==> src/rtl/color_classify_pkg.sv <==
// color_classify shared definitions.
// Colour codes, filter selects and one-hot FSM states.
package color_classify_pkg;

    // Colour codes as consumed by the core FSM.
    typedef enum logic [1:0] {
        COL_NONE  = 2'd0,
        COL_RED   = 2'd1,
        COL_GREEN = 2'd2,
        COL_BLUE  = 2'd3
    } color_e;

    // Filter selects, packed as {s2, s3}.
    localparam logic [1:0] FILT_RED   = 2'b00;
    localparam logic [1:0] FILT_BLUE  = 2'b01;
    localparam logic [1:0] FILT_GREEN = 2'b11;

    // One-hot state bit positions.
    // Settle/gate pairs are adjacent so settle -> gate is a shift.
    localparam int I_IDLE = 0;
    localparam int I_SR   = 1;
    localparam int I_GR   = 2;
    localparam int I_SG   = 3;
    localparam int I_GG   = 4;
    localparam int I_SB   = 5;
    localparam int I_GB   = 6;
    localparam int I_CL   = 7;

    localparam logic [7:0] S_IDLE = 8'b0000_0001;
    localparam logic [7:0] S_SR   = 8'b0000_0010;
    localparam logic [7:0] S_GR   = 8'b0000_0100;
    localparam logic [7:0] S_SG   = 8'b0000_1000;
    localparam logic [7:0] S_GG   = 8'b0001_0000;
    localparam logic [7:0] S_SB   = 8'b0010_0000;
    localparam logic [7:0] S_GB   = 8'b0100_0000;
    localparam logic [7:0] S_CL   = 8'b1000_0000;

endpackage

==> src/rtl/color_classify_if.sv <==
// color_classify sensor/classification bundle.
// master = consumer side, slave = classifier side.
interface color_classify_if #(
    parameter int CNT_W = 16
);
    logic             en;
    logic             freq_in;
    logic             s2;
    logic             s3;
    logic [1:0]       color;
    logic             frame_done;
    logic [CNT_W-1:0] red_cnt;
    logic [CNT_W-1:0] green_cnt;
    logic [CNT_W-1:0] blue_cnt;

    modport master (
        output en, freq_in,
        input  s2, s3, color, frame_done,
        input  red_cnt, green_cnt, blue_cnt
    );

    modport slave (
        input  en, freq_in,
        output s2, s3, color, frame_done,
        output red_cnt, green_cnt, blue_cnt
    );
endinterface

==> src/rtl/color_classify_pulse_counter.sv <==
// Sensor pulse counter: 2-FF sync, rising-edge
// detect, clearable enable-gated saturating count.
module pulse_counter #(
    parameter int CNT_W = 16
) (
    input  logic             clk,
    input  logic             rst,
    input  logic             freq_in,
    input  logic             clr,
    input  logic             cnt_en,
    output logic [CNT_W-1:0] count
);
    logic sync1, sync2, prev;
    logic rise;

    assign rise = sync2 & ~prev;

    // Bring the async sensor output into clk domain.
    always_ff @(posedge clk or negedge rst) begin
        if (!rst) begin
            sync1 <= 1'b0;
            sync2 <= 1'b0;
            prev  <= 1'b0;
        end else begin
            sync1 <= freq_in;
            sync2 <= sync1;
            prev  <= sync2;
        end
    end

    // Count detected edges while gated; stick at all-ones.
    always_ff @(posedge clk or negedge rst) begin
        if (!rst) begin
            count <= '0;
        end else if (clr) begin
            count <= '0;
        end else if (cnt_en && rise && count != '1) begin
            count <= count + CNT_W'(1);
        end
    end
endmodule

==> src/rtl/color_classify.sv <==
// TCS3200 front end: sequences R/G/B filters, counts
// pulses per channel and emits a debounced colour code.
module color_classify
    import color_classify_pkg::*;
#(
    parameter int SETTLE_CYCLES = 50000,
    parameter int GATE_CYCLES   = 500000,
    parameter int CNT_W         = 16,
    parameter int MIN_COUNT     = 200,
    parameter int MARGIN_SHIFT  = 2,
    parameter int STABLE_FRAMES = 2
) (
    input  logic       clk,
    input  logic       rst,
    color_classify_if.slave bus
);
    localparam int TMAX = (SETTLE_CYCLES > GATE_CYCLES)
                        ? SETTLE_CYCLES : GATE_CYCLES;
    localparam int TW = $clog2(TMAX + 1);
    localparam int MW = $clog2(STABLE_FRAMES + 1);
    localparam logic [TW-1:0] SET_LAST  = TW'(SETTLE_CYCLES - 1);
    localparam logic [TW-1:0] GATE_LAST = TW'(GATE_CYCLES - 1);
    localparam logic [CNT_W:0] MIN_C    = (CNT_W+1)'(MIN_COUNT);

    logic [7:0]       state;
    logic [TW-1:0]    timer;
    logic [CNT_W-1:0] count;
    logic [CNT_W-1:0] r_hold, g_hold;
    logic [1:0]       cand;
    logic [MW-1:0]    match, nmatch;
    logic             in_settle, in_gate;
    logic             settle_done, gate_done;
    logic [CNT_W:0]   mx, sec;
    color_e           win;
    logic [1:0]       raw;

    assign in_settle = state[I_SR] | state[I_SG] | state[I_SB];
    assign in_gate   = state[I_GR] | state[I_GG] | state[I_GB];
    assign settle_done = in_settle && timer == SET_LAST;
    assign gate_done   = in_gate && timer == GATE_LAST;

    // Shared counter: cleared as each gate opens.
    pulse_counter #(.CNT_W(CNT_W)) u_cnt (
        .clk     (clk),
        .rst     (rst),
        .freq_in (bus.freq_in),
        .clr     (settle_done),
        .cnt_en  (in_gate),
        .count   (count)
    );

    // Filter sequencer; dropping en aborts any frame.
    always_ff @(posedge clk or negedge rst) begin
        if (!rst) begin
            state <= S_IDLE;
            timer <= '0;
            {bus.s2, bus.s3} <= FILT_RED;
        end else if (!state[I_IDLE] && !state[I_CL]
                     && !bus.en) begin
            state <= S_IDLE;
            timer <= '0;
            {bus.s2, bus.s3} <= FILT_RED;
        end else begin
            timer <= timer + TW'(1);
            unique case (1'b1)
                state[I_IDLE]: begin
                    timer <= '0;
                    if (bus.en) begin
                        state <= S_SR;
                        {bus.s2, bus.s3} <= FILT_RED;
                    end
                end
                state[I_SR], state[I_SG], state[I_SB]: begin
                    if (settle_done) begin
                        state <= state << 1;
                        timer <= '0;
                    end
                end
                state[I_GR]: begin
                    if (gate_done) begin
                        state <= S_SG;
                        timer <= '0;
                        {bus.s2, bus.s3} <= FILT_GREEN;
                    end
                end
                state[I_GG]: begin
                    if (gate_done) begin
                        state <= S_SB;
                        timer <= '0;
                        {bus.s2, bus.s3} <= FILT_BLUE;
                    end
                end
                state[I_GB]: begin
                    if (gate_done) begin
                        state <= S_CL;
                        timer <= '0;
                    end
                end
                state[I_CL]: begin
                    timer <= '0;
                    state <= bus.en ? S_SR : S_IDLE;
                    {bus.s2, bus.s3} <= FILT_RED;
                end
                default: begin
                    state <= S_IDLE;
                    timer <= '0;
                    {bus.s2, bus.s3} <= FILT_RED;
                end
            endcase
        end
    end

    // Park red/green totals once their gate has closed.
    always_ff @(posedge clk or negedge rst) begin
        if (!rst) begin
            r_hold <= '0;
            g_hold <= '0;
        end else begin
            if (state[I_SG] && timer == '0) r_hold <= count;
            if (state[I_SB] && timer == '0) g_hold <= count;
        end
    end

    // Pick winner and runner-up; ties fail the margin.
    always_comb begin
        mx  = '0;
        sec = '0;
        win = COL_NONE;
        if (r_hold >= g_hold && r_hold >= count) begin
            mx  = {1'b0, r_hold};
            sec = {1'b0, (g_hold >= count) ? g_hold : count};
            win = COL_RED;
        end else if (g_hold >= count) begin
            mx  = {1'b0, g_hold};
            sec = {1'b0, (r_hold >= count) ? r_hold : count};
            win = COL_GREEN;
        end else begin
            mx  = {1'b0, count};
            sec = {1'b0, (r_hold >= g_hold) ? r_hold : g_hold};
            win = COL_BLUE;
        end
        raw = (mx >= MIN_C && mx > sec + (sec >> MARGIN_SHIFT))
            ? win : COL_NONE;
    end

    // Match count after this frame's result.
    always_comb begin
        nmatch = MW'(1);
        if (raw == cand) begin
            nmatch = (match == MW'(STABLE_FRAMES))
                   ? match : match + MW'(1);
        end
    end

    // Publish counts and debounce the colour per frame.
    always_ff @(posedge clk or negedge rst) begin
        if (!rst) begin
            cand           <= COL_NONE;
            match          <= '0;
            bus.color      <= COL_NONE;
            bus.frame_done <= 1'b0;
            bus.red_cnt    <= '0;
            bus.green_cnt  <= '0;
            bus.blue_cnt   <= '0;
        end else begin
            bus.frame_done <= state[I_CL];
            if (state[I_CL]) begin
                bus.red_cnt   <= r_hold;
                bus.green_cnt <= g_hold;
                bus.blue_cnt  <= count;
                cand  <= raw;
                match <= nmatch;
                if (nmatch == MW'(STABLE_FRAMES))
                    bus.color <= raw;
            end
        end
    end
endmodule

==> src/flat_wrapper.sv <==
// flat-port wrapper written by rule: the top's interface ports become plain ports
module color_classify_flat import color_classify_pkg::*;
#(
    parameter int SETTLE_CYCLES = 50000,
    parameter int GATE_CYCLES   = 500000,
    parameter int CNT_W         = 16,
    parameter int MIN_COUNT     = 200,
    parameter int MARGIN_SHIFT  = 2,
    parameter int STABLE_FRAMES = 2
)
  (clk, rst, bus_en, bus_freq_in, bus_s2, bus_s3, bus_color, bus_frame_done, bus_red_cnt, bus_green_cnt, bus_blue_cnt);
  color_classify_if #(.CNT_W(CNT_W)) bus_i ();
  input  logic clk;
  input  logic rst;
  input wire logic [$bits(bus_i.en)-1:0] bus_en;
  input wire logic [$bits(bus_i.freq_in)-1:0] bus_freq_in;
  output wire logic [$bits(bus_i.s2)-1:0] bus_s2;
  output wire logic [$bits(bus_i.s3)-1:0] bus_s3;
  output wire logic [$bits(bus_i.color)-1:0] bus_color;
  output wire logic [$bits(bus_i.frame_done)-1:0] bus_frame_done;
  output wire logic [$bits(bus_i.red_cnt)-1:0] bus_red_cnt;
  output wire logic [$bits(bus_i.green_cnt)-1:0] bus_green_cnt;
  output wire logic [$bits(bus_i.blue_cnt)-1:0] bus_blue_cnt;
  assign bus_i.en = bus_en;
  assign bus_i.freq_in = bus_freq_in;
  assign bus_s2 = bus_i.s2;
  assign bus_s3 = bus_i.s3;
  assign bus_color = bus_i.color;
  assign bus_frame_done = bus_i.frame_done;
  assign bus_red_cnt = bus_i.red_cnt;
  assign bus_green_cnt = bus_i.green_cnt;
  assign bus_blue_cnt = bus_i.blue_cnt;
  color_classify #(.SETTLE_CYCLES(SETTLE_CYCLES), .GATE_CYCLES(GATE_CYCLES), .CNT_W(CNT_W), .MIN_COUNT(MIN_COUNT), .MARGIN_SHIFT(MARGIN_SHIFT), .STABLE_FRAMES(STABLE_FRAMES)) u_core (.clk(clk), .rst(rst), .bus(bus_i));
endmodule
==> config.mk <==
export PLATFORM = ihp-sg13g2
export DESIGN_NAME = color_classify_flat
export DESIGN_NICKNAME = d
export VERILOG_FILES = /design/src/rtl/color_classify_pkg.sv /design/src/rtl/color_classify_if.sv /design/src/rtl/color_classify_pulse_counter.sv /design/src/rtl/color_classify.sv /design/src/flat_wrapper.sv
export SDC_FILE = /design/constraint.sdc
export NUM_CORES = 1
export LEC_CHECK = 0
export ABC_AREA = 0
export BUFFER_PORTS_ARGS = -buffer_cell sg13g2_buf_2
export CELL_PAD_IN_SITES_DETAIL_PLACEMENT = 0
export CELL_PAD_IN_SITES_GLOBAL_PLACEMENT = 1
export CORE_ASPECT_RATIO = 0.75
export CORE_UTILIZATION = 50
export DETAILED_ROUTE_END_ITERATION = 10
export PLACE_DENSITY_LB_ADDON = 0.1
export SLEW_MARGIN = 40
export SYNTH_ARGS = -nofsm -noshare
export SYNTH_HDL_FRONTEND = slang
export SYNTH_HIERARCHICAL = 1
export SYNTH_SLANG_ARGS = --single-unit
==> constraint.sdc <==
create_clock -name clk -period 4.15 [get_ports clk]
set_input_delay 0.6225 -clock clk [delete_from_list [all_inputs] [get_ports clk]]
set_output_delay 0.6225 -clock clk [all_outputs]
set_load 0.03 [all_outputs]
==> results of run 1 <==
registers in the layout, summed over array words and instances (netlist names), 2 cells and up:
register	cells
u_core/bus.green_cnt	16
u_core/timer	19
u_core/bus.color	2
u_core/bus.red_cnt	16
u_core/cand	2
u_core/g_hold	16
u_core/state	8
u_core/bus.blue_cnt	16
u_core/r_hold	16
u_core/u_cnt/count	16
u_core/match	2
stage by stage:
step                      instances  total power, mW
after CTS                      1274             6.61
after global routing           1339             7.42
after global placement         1208             4.89
after floorplan                1126             4.48
after detailed placement       1208             4.88
final                          1339             7.00
cell type report:
cell class                 count  area share
timing repair buffer         258       0.109
inverter                      79      0.0232
clock buffer                  49      0.0777
sequential                   135       0.344
clock inverter                 7     0.00197
multi-input combinational    811       0.444
critical path, delay by kind of cell (launching register included):
family / cells / cell delay, ns
muxes: 1 / 0.13
buffers and inverters: 7 / 0.79
DFF: 1 / 0.21
xor gates and xnor gates: 1 / 0.13
and+or+nand+nor: 7 / 0.77
AOI/OAI and AO/OA: 14 / 1.88
worst paths after layout:
| check | from | to | cells after the start |
|---|---|---|---|
| max | u_core/u_cnt/count[15] | u_core/cand[1] | 30 |
| min | u_core/u_cnt/sync1 | u_core/u_cnt/sync2 | 0 |
| max reg2reg | u_core/u_cnt/count[15] | u_core/cand[1] | 30 |
| min reg2reg | u_core/u_cnt/sync1 | u_core/u_cnt/sync2 | 0 |
| max in group asynchronous | rst | u_core/bus.red_cnt[6] | 5 |
| min in group asynchronous | rst | u_core/g_hold[13] | 1 |
timing repair:
| action | CTS | global route |
|---|---|---|
| resized for setup | 3 | 60 |
| endpoints found under the setup margin | 6 | 6 |
| setup buffers | 10 | 65 |
| pin swaps | 8 | 55 |
| hold buffers | 0 | 0 |
power by group:
group	internal [mW]	switching, mW	total (mW)
combinational	1.49	2.02	3.51
clock	1.15	0.492	1.64
sequential	1.82	0.0290	1.85
metal layers:
layer / vias up / track usage / part of all wire
Metal2: 3993 / 0.202 / 0.46
Metal3: 167 / 0.179 / 0.51
Metal4: 0 / 0 / 0.023
Metal1: 4403 / - / -
Metal5: - / 0 / 0
cell usage in the layout, fill, tap and decap left out, drive strengths merged, types with 19 or more instances in the layout:
cell	count
buf	307
o21ai	136
dfrbpq	135
nand2	109
nor2	93
inv	86
mux2	67
a21oi	66
a22oi	37
xnor2	34
nand3	32
a221oi	28
nand2b	28
nor3	27
nor2b	26
xor2	21
a21o	19
logic make-up after synthesis:
| kind of cell | Yosys count | share of synthesized area |
|---|---|---|
| AND/OR/NAND/NOR | 402 | 0.210 |
| AO/OA/AOI/OAI | 286 | 0.173 |
| multiplexers | 68 | 0.0739 |
| flip-flops | 135 | 0.389 |
| XOR/XNOR | 55 | 0.0470 |
| buffers and inverters | 180 | 0.106 |
==> impl_metrics.tcl, run 1 <==
set metrics [dict create \
    outcome "finished, violations left" \
    violations "max-fanout violations" \
    grt.overflow.total 0 \
    cp.required_ns 4.39 \
    maxCapViolations 0 \
    worst-setup-path-type "reg -> reg" \
    cts.sinks 135 \
    ys_ff_latch 135 \
    worstHoldPathType "reg -> reg" \
    final_util 0.589 \
    setup_ws_ns 0.112 \
    tightest_slew_ns 0.523 \
    routed_wl_mm 35.5 \
    yosysWarnings 5 \
    wl_per_cell_um 26.5 \
    fill_cells 1777 \
    grt_usage 0.0950 \
    grt_pass1_wl_mm 55.2 \
    yosysMostFrequentCell "o21ai_1" \
    finalCriticalPeriod_ns 4.04 \
    rsz0062_at_grt "true" \
    nNetsFinal 1338 \
    crit_path_end_kind "register" \
    cts_buffers 49 \
    numPortBuffers 56 \
    finalSetupViolations 0 \
    startpoint_type "register" \
    ys_top_cells_by_area "dfrbpq_1 (39%), o21ai_1 (7.3%), mux2_1 (7.1%), nand2_1 (4.4%), nor2_1 (3.9%)" \
    wl_metal4_um 825 \
    postLayoutCellArea_mm2 0.0194 \
    layout-drive-gt1-share 0.165 \
    yosysTopAreaCell "dfrbpq_1" \
    fmax_ghz 0.248 \
    antenna_found_initial 0 \
    fin_setup_tns_ns 0 \
    p_per_area_mw_per_mm2 361 \
    synthDistinctLibCells 43 \
    slowest_stage "dfrbpq_2" \
    place_congestion 0.489 \
    dpl_cell_area_mm2 0.0171 \
    core_mm2 0.0329 \
    slew_headroom 0.791 \
    dp_hpwl_mm 26.7 \
    grt_max_degree 17 \
    routed-via-count 8563 \
    finalHoldViolCount 0 \
    die-width_um 248 \
    vdd_drop_max_uv 17200 \
    grt_pass1_vias 8615 \
    syn-num-nets 1130 \
    drv_fanout 1 \
    tap_cells 0 \
    viasPerCell 6.40 \
    rows 41 \
    clock_path_buffers 3 \
    pin_count 57 \
    cts-htree-levels 5 \
    initial_core_util 0.516 \
    crit_path_frequent_cell "o21ai_1" \
    synth_top_cell_area_share 0.389 \
    fin_crit_sh 0.973 \
    p_leak_nw 958 \
    area_delta_synth_final_pct 14.0 \
    clock_latency_ns 0.38 \
    maxSlewViolCount 0 \
    synth-main-ff-cell "dfrbpq_1" \
    regArea_mm2 0.00665 \
    route.detailed.drc 0 \
    hold_slack_ns 0.199 \
    dp_worst_setup_slack_ns -0.127 \
    synth.avg_cell_area_um2 15.1 \
    cts_tree "done" \
    ant_nets 0 \
    multi_input_area_mm2 0.00861 \
    crit_arrival_ns 4.28 \
    die_area_mm2 0.0482 \
    clk_root_buffer_cell "buf_8" \
    first_pass_iters 4 \
    wl_metal3_mm 18.2 \
    yosys-top-cells-count "o21ai_1 (136), dfrbpq_1 (135), nand2_1 (104)" \
    cp_max_fo 7 \
    synthCells 1126 \
    clkSlewWorstSetupHoldPaths_ns 0.03 \
    r2r_slack_ns 0.11 \
    synth_area_mm2 0.0170 \
    synth-seq-area-share 0.389 \
    metal2_length_mm 16.4 \
    critPathMaxStageDelay_ns 0.21 \
    die_height_um 195 \
    fin_skew_ns 0.0306 \
    diodes 0 \
    drt-initial-drc-count 409 \
]
Power figures use the tool's default switching activity.
==> run 2, diff against run 1 <==
--- a/config.mk
+++ b/config.mk
@@ -10,11 +10,10 @@
 export CELL_PAD_IN_SITES_DETAIL_PLACEMENT = 0
 export CELL_PAD_IN_SITES_GLOBAL_PLACEMENT = 1
 export CORE_ASPECT_RATIO = 0.75
-export CORE_UTILIZATION = 50
+export CORE_UTILIZATION = 49
 export DETAILED_ROUTE_END_ITERATION = 10
 export PLACE_DENSITY_LB_ADDON = 0.1
 export SLEW_MARGIN = 40
 export SYNTH_ARGS = -nofsm -noshare
 export SYNTH_HDL_FRONTEND = slang
-export SYNTH_HIERARCHICAL = 1
 export SYNTH_SLANG_ARGS = --single-unit
==> run 2 against run 1 <==
The flow still finishes with violations (max-fanout violations). Sequential power hardly changed. First-iteration DRC count is 12% higher. Worst setup slack better by 0.18 ns. Via count is 2.8% lower. Count of clock-buffer cells in the layout stayed put. Core utilization is 3.7 points lower. Clock power hardly changed. Synthesized area is 1.1% lower. Largest power group unchanged.
==> impl_metrics.tcl, run 2 <==
set metrics [dict create \
    die_area_mm2 0.0486 \
    routed_wl_mm 34.7 \
    final_util 0.552 \
    whs_path_depth 0 \
    outcome "finished, violations left" \
    finalSetupViolations 0 \
    clock_path_buffers 3 \
    tap_cells 0 \
    syn-num-nets 1154 \
    worst-setup-path-type "reg -> reg" \
    die_height_um 195 \
    slew_headroom 0.708 \
    fin_crit_sh 0.930 \
    startpoint "u_core.u_cnt.count[1]" \
    p_per_area_mw_per_mm2 344 \
    grt_pass1_wl_mm 54.8 \
    cts.sinks 135 \
    fmax_ghz 0.259 \
    r2r_slack_ns 0.29 \
    synth_area_mm2 0.0168 \
    numPortBuffers 56 \
    p_seq_frac 0.287 \
    yosysMostFrequentCell "dfrbpq_1" \
    cp_top_family "compound AO/OA/AOI/OAI gates" \
    r2r-end "u_core.match[1]" \
    yosysTopAreaCell "dfrbpq_1" \
    finalPower_mw 6.43 \
    yosysWarnings 1 \
    largest_reg_flops 19 \
    ant_nets 0 \
    grt.overflow.total 0 \
    hp-start "u_core.u_cnt.sync1" \
    slowest_stage "dfrbpq_1" \
    diodes 0 \
    p_int_mw 4.09 \
    startpoint_type "register" \
    clock_latency_ns 0.36 \
    crit_arrival_ns 4.11 \
    routed-via-count 8324 \
    worstHoldPathType "reg -> reg" \
    cts_buffers 49 \
    pin_count 57 \
    maxSlewViolCount 0 \
    ys_top_cells_by_area "dfrbpq_1 (39%), mux2_1 (7.0%), o21ai_1 (7.0%), nor2_1 (5.0%), nand2_1 (4.8%)" \
    fill_cells 1905 \
    synth_top_cell_area_share 0.394 \
    first_pass_iters 5 \
    cp.required_ns 4.40 \
    metal2_length_mm 17.5 \
    worst_hold_path.endpoint "u_core.u_cnt.sync2" \
    wl_per_cell_um 27.3 \
    r2r_cells 25 \
    p_leak_nw 1050 \
    ys_ff_latch 135 \
    clk_root_buffer_cell "buf_8" \
    viasPerCell 6.54 \
    critical_path_buf_inv_count 4 \
    core_mm2 0.0338 \
    drv_fanout 1 \
    comb_power_share 0.459 \
    place_congestion 0.479 \
    rows 42 \
    synth-main-ff-cell "dfrbpq_1" \
    power_switching_mw 2.34 \
    initial_core_util 0.496 \
    wl_metal3_mm 16.2 \
    cts_tree "done" \
    nNetsFinal 1271 \
    switching_share 0.364 \
    mostFrequentLayoutCells "dfrbpq_1 (135), o21ai_1 (130), nor2_1 (115)" \
    area_delta_synth_final_pct 11.2 \
    die-width_um 249 \
    dp.cells 1204 \
    cts-htree-levels 5 \
    grt_pass1_vias 8556 \
    r2r_start "u_core.u_cnt.count[1]" \
    power_frac_clock 0.254 \
    grt_max_degree 17 \
    maxCapViolations 0 \
    grt_usage 0.0933 \
    finalCriticalPeriod_ns 3.86 \
    regMostFlops "u_core.timer" \
    synth.avg_cell_area_um2 14.6 \
    finalNonFillerCells 1272 \
    fin_skew_ns 0.00898 \
    synthCells 1150 \
    synthDistinctLibCells 39 \
    synth-seq-area-share 0.394 \
    drt-initial-drc-count 457 \
    vdd_drop_max_uv 9150 \
    wl_metal4_um 914 \
    yosys-top-cells-count "dfrbpq_1 (135), o21ai_1 (130), nor2_1 (115)" \
    tightest_slew_ns 0.733 \
    route.detailed.drc 0 \
    dp_hpwl_mm 26.9 \
    layout-drive-gt1-share 0.116 \
    cp_max_fo 8 \
    crit_path_end_kind "register" \
    fin_setup_tns_ns 0 \
    critPathMaxStageDelay_ns 0.30 \
    antenna_found_initial 0 \
    clkSlewWorstSetupHoldPaths_ns 0.03 \
    hold_slack_ns 0.192 \
    finalHoldViolCount 0 \
    violations "max-fanout violations" \
    final_common_cell "dfrbpq_1" \
    crit_path_frequent_cell "o21ai_1" \
    holdBufCountCts 0 \
]
run 2: cell count changes in the layout (fill, tap and decap cells not counted), moves of 6 or more:
cell / previous run / this run
a21oi_2: 14 / 8
buf_1: 165 / 97
buf_2: 84 / 67
nand2_1: 103 / 110
o21ai_1: 136 / 130
nand4_1: 13 / 7
a21o_1: 17 / 29
nor2_1: 92 / 115
xnor2_1: 34 / 47
nor3_1: 24 / 32
dfrbpq_2: 22 / 0
and2_1: 10 / 23
dfrbpq_1: 113 / 135
run 2: area by class of cell:
type / instances / area (um2) / share of cell area
Inverter: 71 / 397 / 0.0213
Clock buffer: 49 / 1500 / 0.0805
Timing Repair Buffer: 165 / 1330 / 0.0710
Multi-Input combinational cell: 845 / 8800 / 0.471
Clock inverter: 7 / 38.1 / 0.00204
Sequential cell: 135 / 6610 / 0.354
run 2: timing repair:
item | CTS | global route
endpoints found under the setup margin | 0 | 6
gates resized for setup | 0 | 10
setup buffers | 0 | 12
run 2: cell families (layout without fill, tap and decap cells):
kind of cell | after synthesis | count (layout) | share of synthesized area
muxes | 66 | 66 | 0.0714
and+or+nand+nor | 426 | 426 | 0.218
xor gates and xnor gates | 65 | 65 | 0.0562
AOI/OAI and AO/OA | 288 | 288 | 0.177
buffers and inverters | 170 | 292 | 0.0832
DFF | 135 | 135 | 0.394
run 2: power groups by stage:
stage	registers, mW	logic (mW)	clock network [mW]
floorplan	1.85	2.28	0
global placement	1.86	2.81	0
detailed placement	1.86	2.81	0
CTS	1.85	2.83	1.64
global route	1.85	3.25	1.71
finish	1.85	2.95	1.63
run 2: how the worst max path moves through the flow:
| stage | endpoint | cells after the start |
|---|---|---|
| floorplan | u_core.match[1] | 26 |
| finish | u_core.match[1] | 25 |
| global route | u_core.match[1] | 25 |
| global placement | u_core.match[1] | 24 |
| CTS | u_core.match[1] | 24 |
| detailed placement | u_core.match[1] | 24 |
run 2: metrics by stage:
step	instance area (um2)	worst slack, ns
floorplan	16800	0.842
global placement	17000	0.185
detailed placement	17000	0.135
CTS	18600	0.131
global route	18700	-0.00542
finish	18700	0.291
run 2: per-layer routing:
layer,up-vias,global-route usage,share of wire
Metal1,4297,-,-
Metal4,5,0.000266,0.026
Metal2,3849,0.216,0.50
Metal3,173,0.161,0.47
Metal5,-,0,0.00098
==> run 3, diff against run 2 <==
--- a/config.mk
+++ b/config.mk
@@ -6,7 +6,7 @@
 export NUM_CORES = 1
 export LEC_CHECK = 0
 export ABC_AREA = 0
-export BUFFER_PORTS_ARGS = -buffer_cell sg13g2_buf_2
+export BUFFER_PORTS_ARGS = -buffer_cell sg13g2_buf_1
 export CELL_PAD_IN_SITES_DETAIL_PLACEMENT = 0
 export CELL_PAD_IN_SITES_GLOBAL_PLACEMENT = 1
 export CORE_ASPECT_RATIO = 0.75
==> run 3 against run 2 <==
The run still ends with max-fanout violations unresolved. Register-to-register slack hardly changed. Cell area is 0.29% lower. Sequential cell count stayed put. Clock power hardly changed. Largest cell class unchanged. Worst setup slack worse by 0.013 ns. Die area stayed put.
==> impl_metrics.tcl, run 3 (synthesis gave the netlist of run 2 again) <==
set metrics [dict create \
    clk_root_buffer_cell "buf_8" \
    diodes 0 \
    area_delta_synth_final_pct 10.9 \
    crit_path_end_kind "register" \
    crit_arrival_ns 4.12 \
    wl_per_cell_um 26.7 \
    routed-via-count 8309 \
    r2r-end "u_core.match[1]" \
    slowest_stage "a221oi_1" \
    worst_hold_path.endpoint "u_core.u_cnt.sync2" \
    viasPerCell 6.50 \
    clock_path_buffers 3 \
    startpoint_type "register" \
    cts.sinks 135 \
    pin_count 57 \
    worstHoldPathType "reg -> reg" \
    initial_core_util 0.496 \
    die_height_um 195 \
    routed_wl_mm 34.2 \
    cp_max_fo 7 \
    r2r_start "u_core.u_cnt.count[8]" \
    nNetsFinal 1277 \
    drv_fanout 1 \
    finalSetupViolations 0 \
    grt_usage 0.0936 \
    die_area_mm2 0.0486 \
    tightest_slew_ns 0.777 \
    numPortBuffers 56 \
    r2r_cells 24 \
    fmax_ghz 0.258 \
    drt-initial-drc-count 420 \
    slew_headroom 0.690 \
    p_leak_nw 1050 \
    outcome "finished, violations left" \
    mostFrequentLayoutCells "buf_1 (160), dfrbpq_1 (134), o21ai_1 (130)" \
    dp_hpwl_mm 26.8 \
    critPathMaxStageDelay_ns 0.25 \
    fill_cells 1898 \
    vdd_drop_max_uv 6480 \
    maxSlewViolCount 0 \
    r2r_slack_ns 0.28 \
    regMostFlops "u_core.timer" \
    wl_metal4_um 602 \
    clock_latency_ns 0.37 \
    finalHoldViolCount 0 \
    worst-setup-path-type "reg -> reg" \
    die-width_um 249 \
    fin_setup_tns_ns 0 \
    p_per_area_mw_per_mm2 344 \
    grt_pass1_wl_mm 54.5 \
    wl_metal3_mm 16.3 \
    maxCapViolations 0 \
    violations "max-fanout violations" \
    clkSlewWorstSetupHoldPaths_ns 0.02 \
    crit_chain "buf_1, nand2b_1, a21o_1, a21oi_1, o21ai_1, a21o_2, nand2_2, mux2_2, a22oi_1, nand2_2, buf_1, nor3_1, o21ai_1, a21o_1, and3_1, or3_1, a221oi_1, and4_1, a221oi_1, a21o_1, a221oi_1, o21ai_1, a22oi_1, a21o_1" \
    route.detailed.drc 0 \
    grt.overflow.total 0 \
    grt_max_degree 17 \
    layout-drive-gt1-share 0.0712 \
    cts_buffers 49 \
    antenna_found_initial 0 \
    core_mm2 0.0338 \
    fin_skew_ns 0.00898 \
    hp-start "u_core.u_cnt.sync1" \
    crit_path_frequent_cell "a21o_1" \
    place_congestion 0.483 \
    grt_pass1_vias 8432 \
    fin_crit_sh 0.933 \
    rows 42 \
    whs_path_depth 0 \
    largest_reg_flops 19 \
    ant_nets 0 \
    cp.required_ns 4.40 \
    finalCriticalPeriod_ns 3.87 \
    hold_slack_ns 0.191 \
    cts-htree-levels 5 \
    metal2_length_mm 17.2 \
    cts_tree "done" \
    first_pass_iters 5 \
    holdBufCountCts 0 \
    tap_cells 0 \
    final_common_cell "buf_1" \
]
==> run 3: cell count changes in the layout (fill, tap and decap cells not counted) <==
cell | before | now
a21oi_2 | 8 | 6
inv_2 | 6 | 4
buf_2 | 67 | 10
buf_1 | 97 | 160
nand2_2 | 3 | 6
dfrbpq_2 | 0 | 1
nand2_1 | 110 | 107
a21oi_1 | 56 | 58
nor3_1 | 32 | 31
nor3_2 | 2 | 3
dfrbpq_1 | 135 | 134
inv_1 | 72 | 74
==> run 3: metrics by stage <==
stage	worst slack [ns]	std cells	total power [mW]	area, um2	utilization
finish	0.278	1278	6.41	18600	0.551
global route	-0.0277	1278	6.79	18600	0.551
CTS	0.0930	1263	6.31	18500	0.546
detailed placement	0.0333	1206	4.67	16900	0.500
global placement	0.0597	1206	4.68	16900	0.500
floorplan	0.842	1150	4.13	16800	-
==> run 3: worst max-delay path by stage <==
stage / startpoint / endpoint / slack [ns] / cells past startpoint
4_1_cts: u_core.r_hold[9] / u_core.match[1] / 0.09 / 24
3_5_place_dp: u_core.r_hold[9] / u_core.match[1] / 0.03 / 25
3_3_place_gp: u_core.r_hold[9] / u_core.bus.color[0] / 0.06 / 25
2_1_floorplan: u_core.r_hold[10] / u_core.match[1] / 0.84 / 26
6_report: u_core.u_cnt.count[8] / u_core.match[1] / 0.28 / 24
5_1_grt: u_core.r_hold[9] / u_core.match[1] / -0.03 / 26
==> run 3: layout make-up <==
type / instances / area (um2) / share of cell area
clock buffers: 49 / 1500 / 0.0808
clock inverters: 7 / 38.1 / 0.00205
inverters: 71 / 394 / 0.0211
multi-input cells: 845 / 8810 / 0.473
flip-flops and latches: 135 / 6620 / 0.355
repair buffers: 171 / 1270 / 0.0680
==> run 3: routing by layer <==
metal,track usage,share of wire,up-vias
Metal5,0,0.00047,-
Metal4,0,0.018,4
Metal3,0.162,0.48,129
Metal2,0.218,0.50,3875
Metal1,-,-,4301
==> run 3: worst max-delay path: cells and delay by family, from the launching register on <==
kind / cells / cell delay (ns)
AND/OR/NAND/NOR: 7 / 0.99
flip-flops: 1 / 0.23
buffers and inverters: 2 / 0.33
AO/OA/AOI/OAI: 14 / 2.03
multiplexers: 1 / 0.21
==> run 3: timing repair <==
item,CTS,global route
setup endpoints to repair,2,6
pin swaps,1,14
gates resized for setup,0,11
setup buffers,1,15
==> run 3: report_power, final <==
part | internal [mW] | total, mW | switching [mW]
logic | 1.12 | 2.95 | 1.83
registers | 1.81 | 1.84 | 0.0293
clock network | 1.15 | 1.61 | 0.468
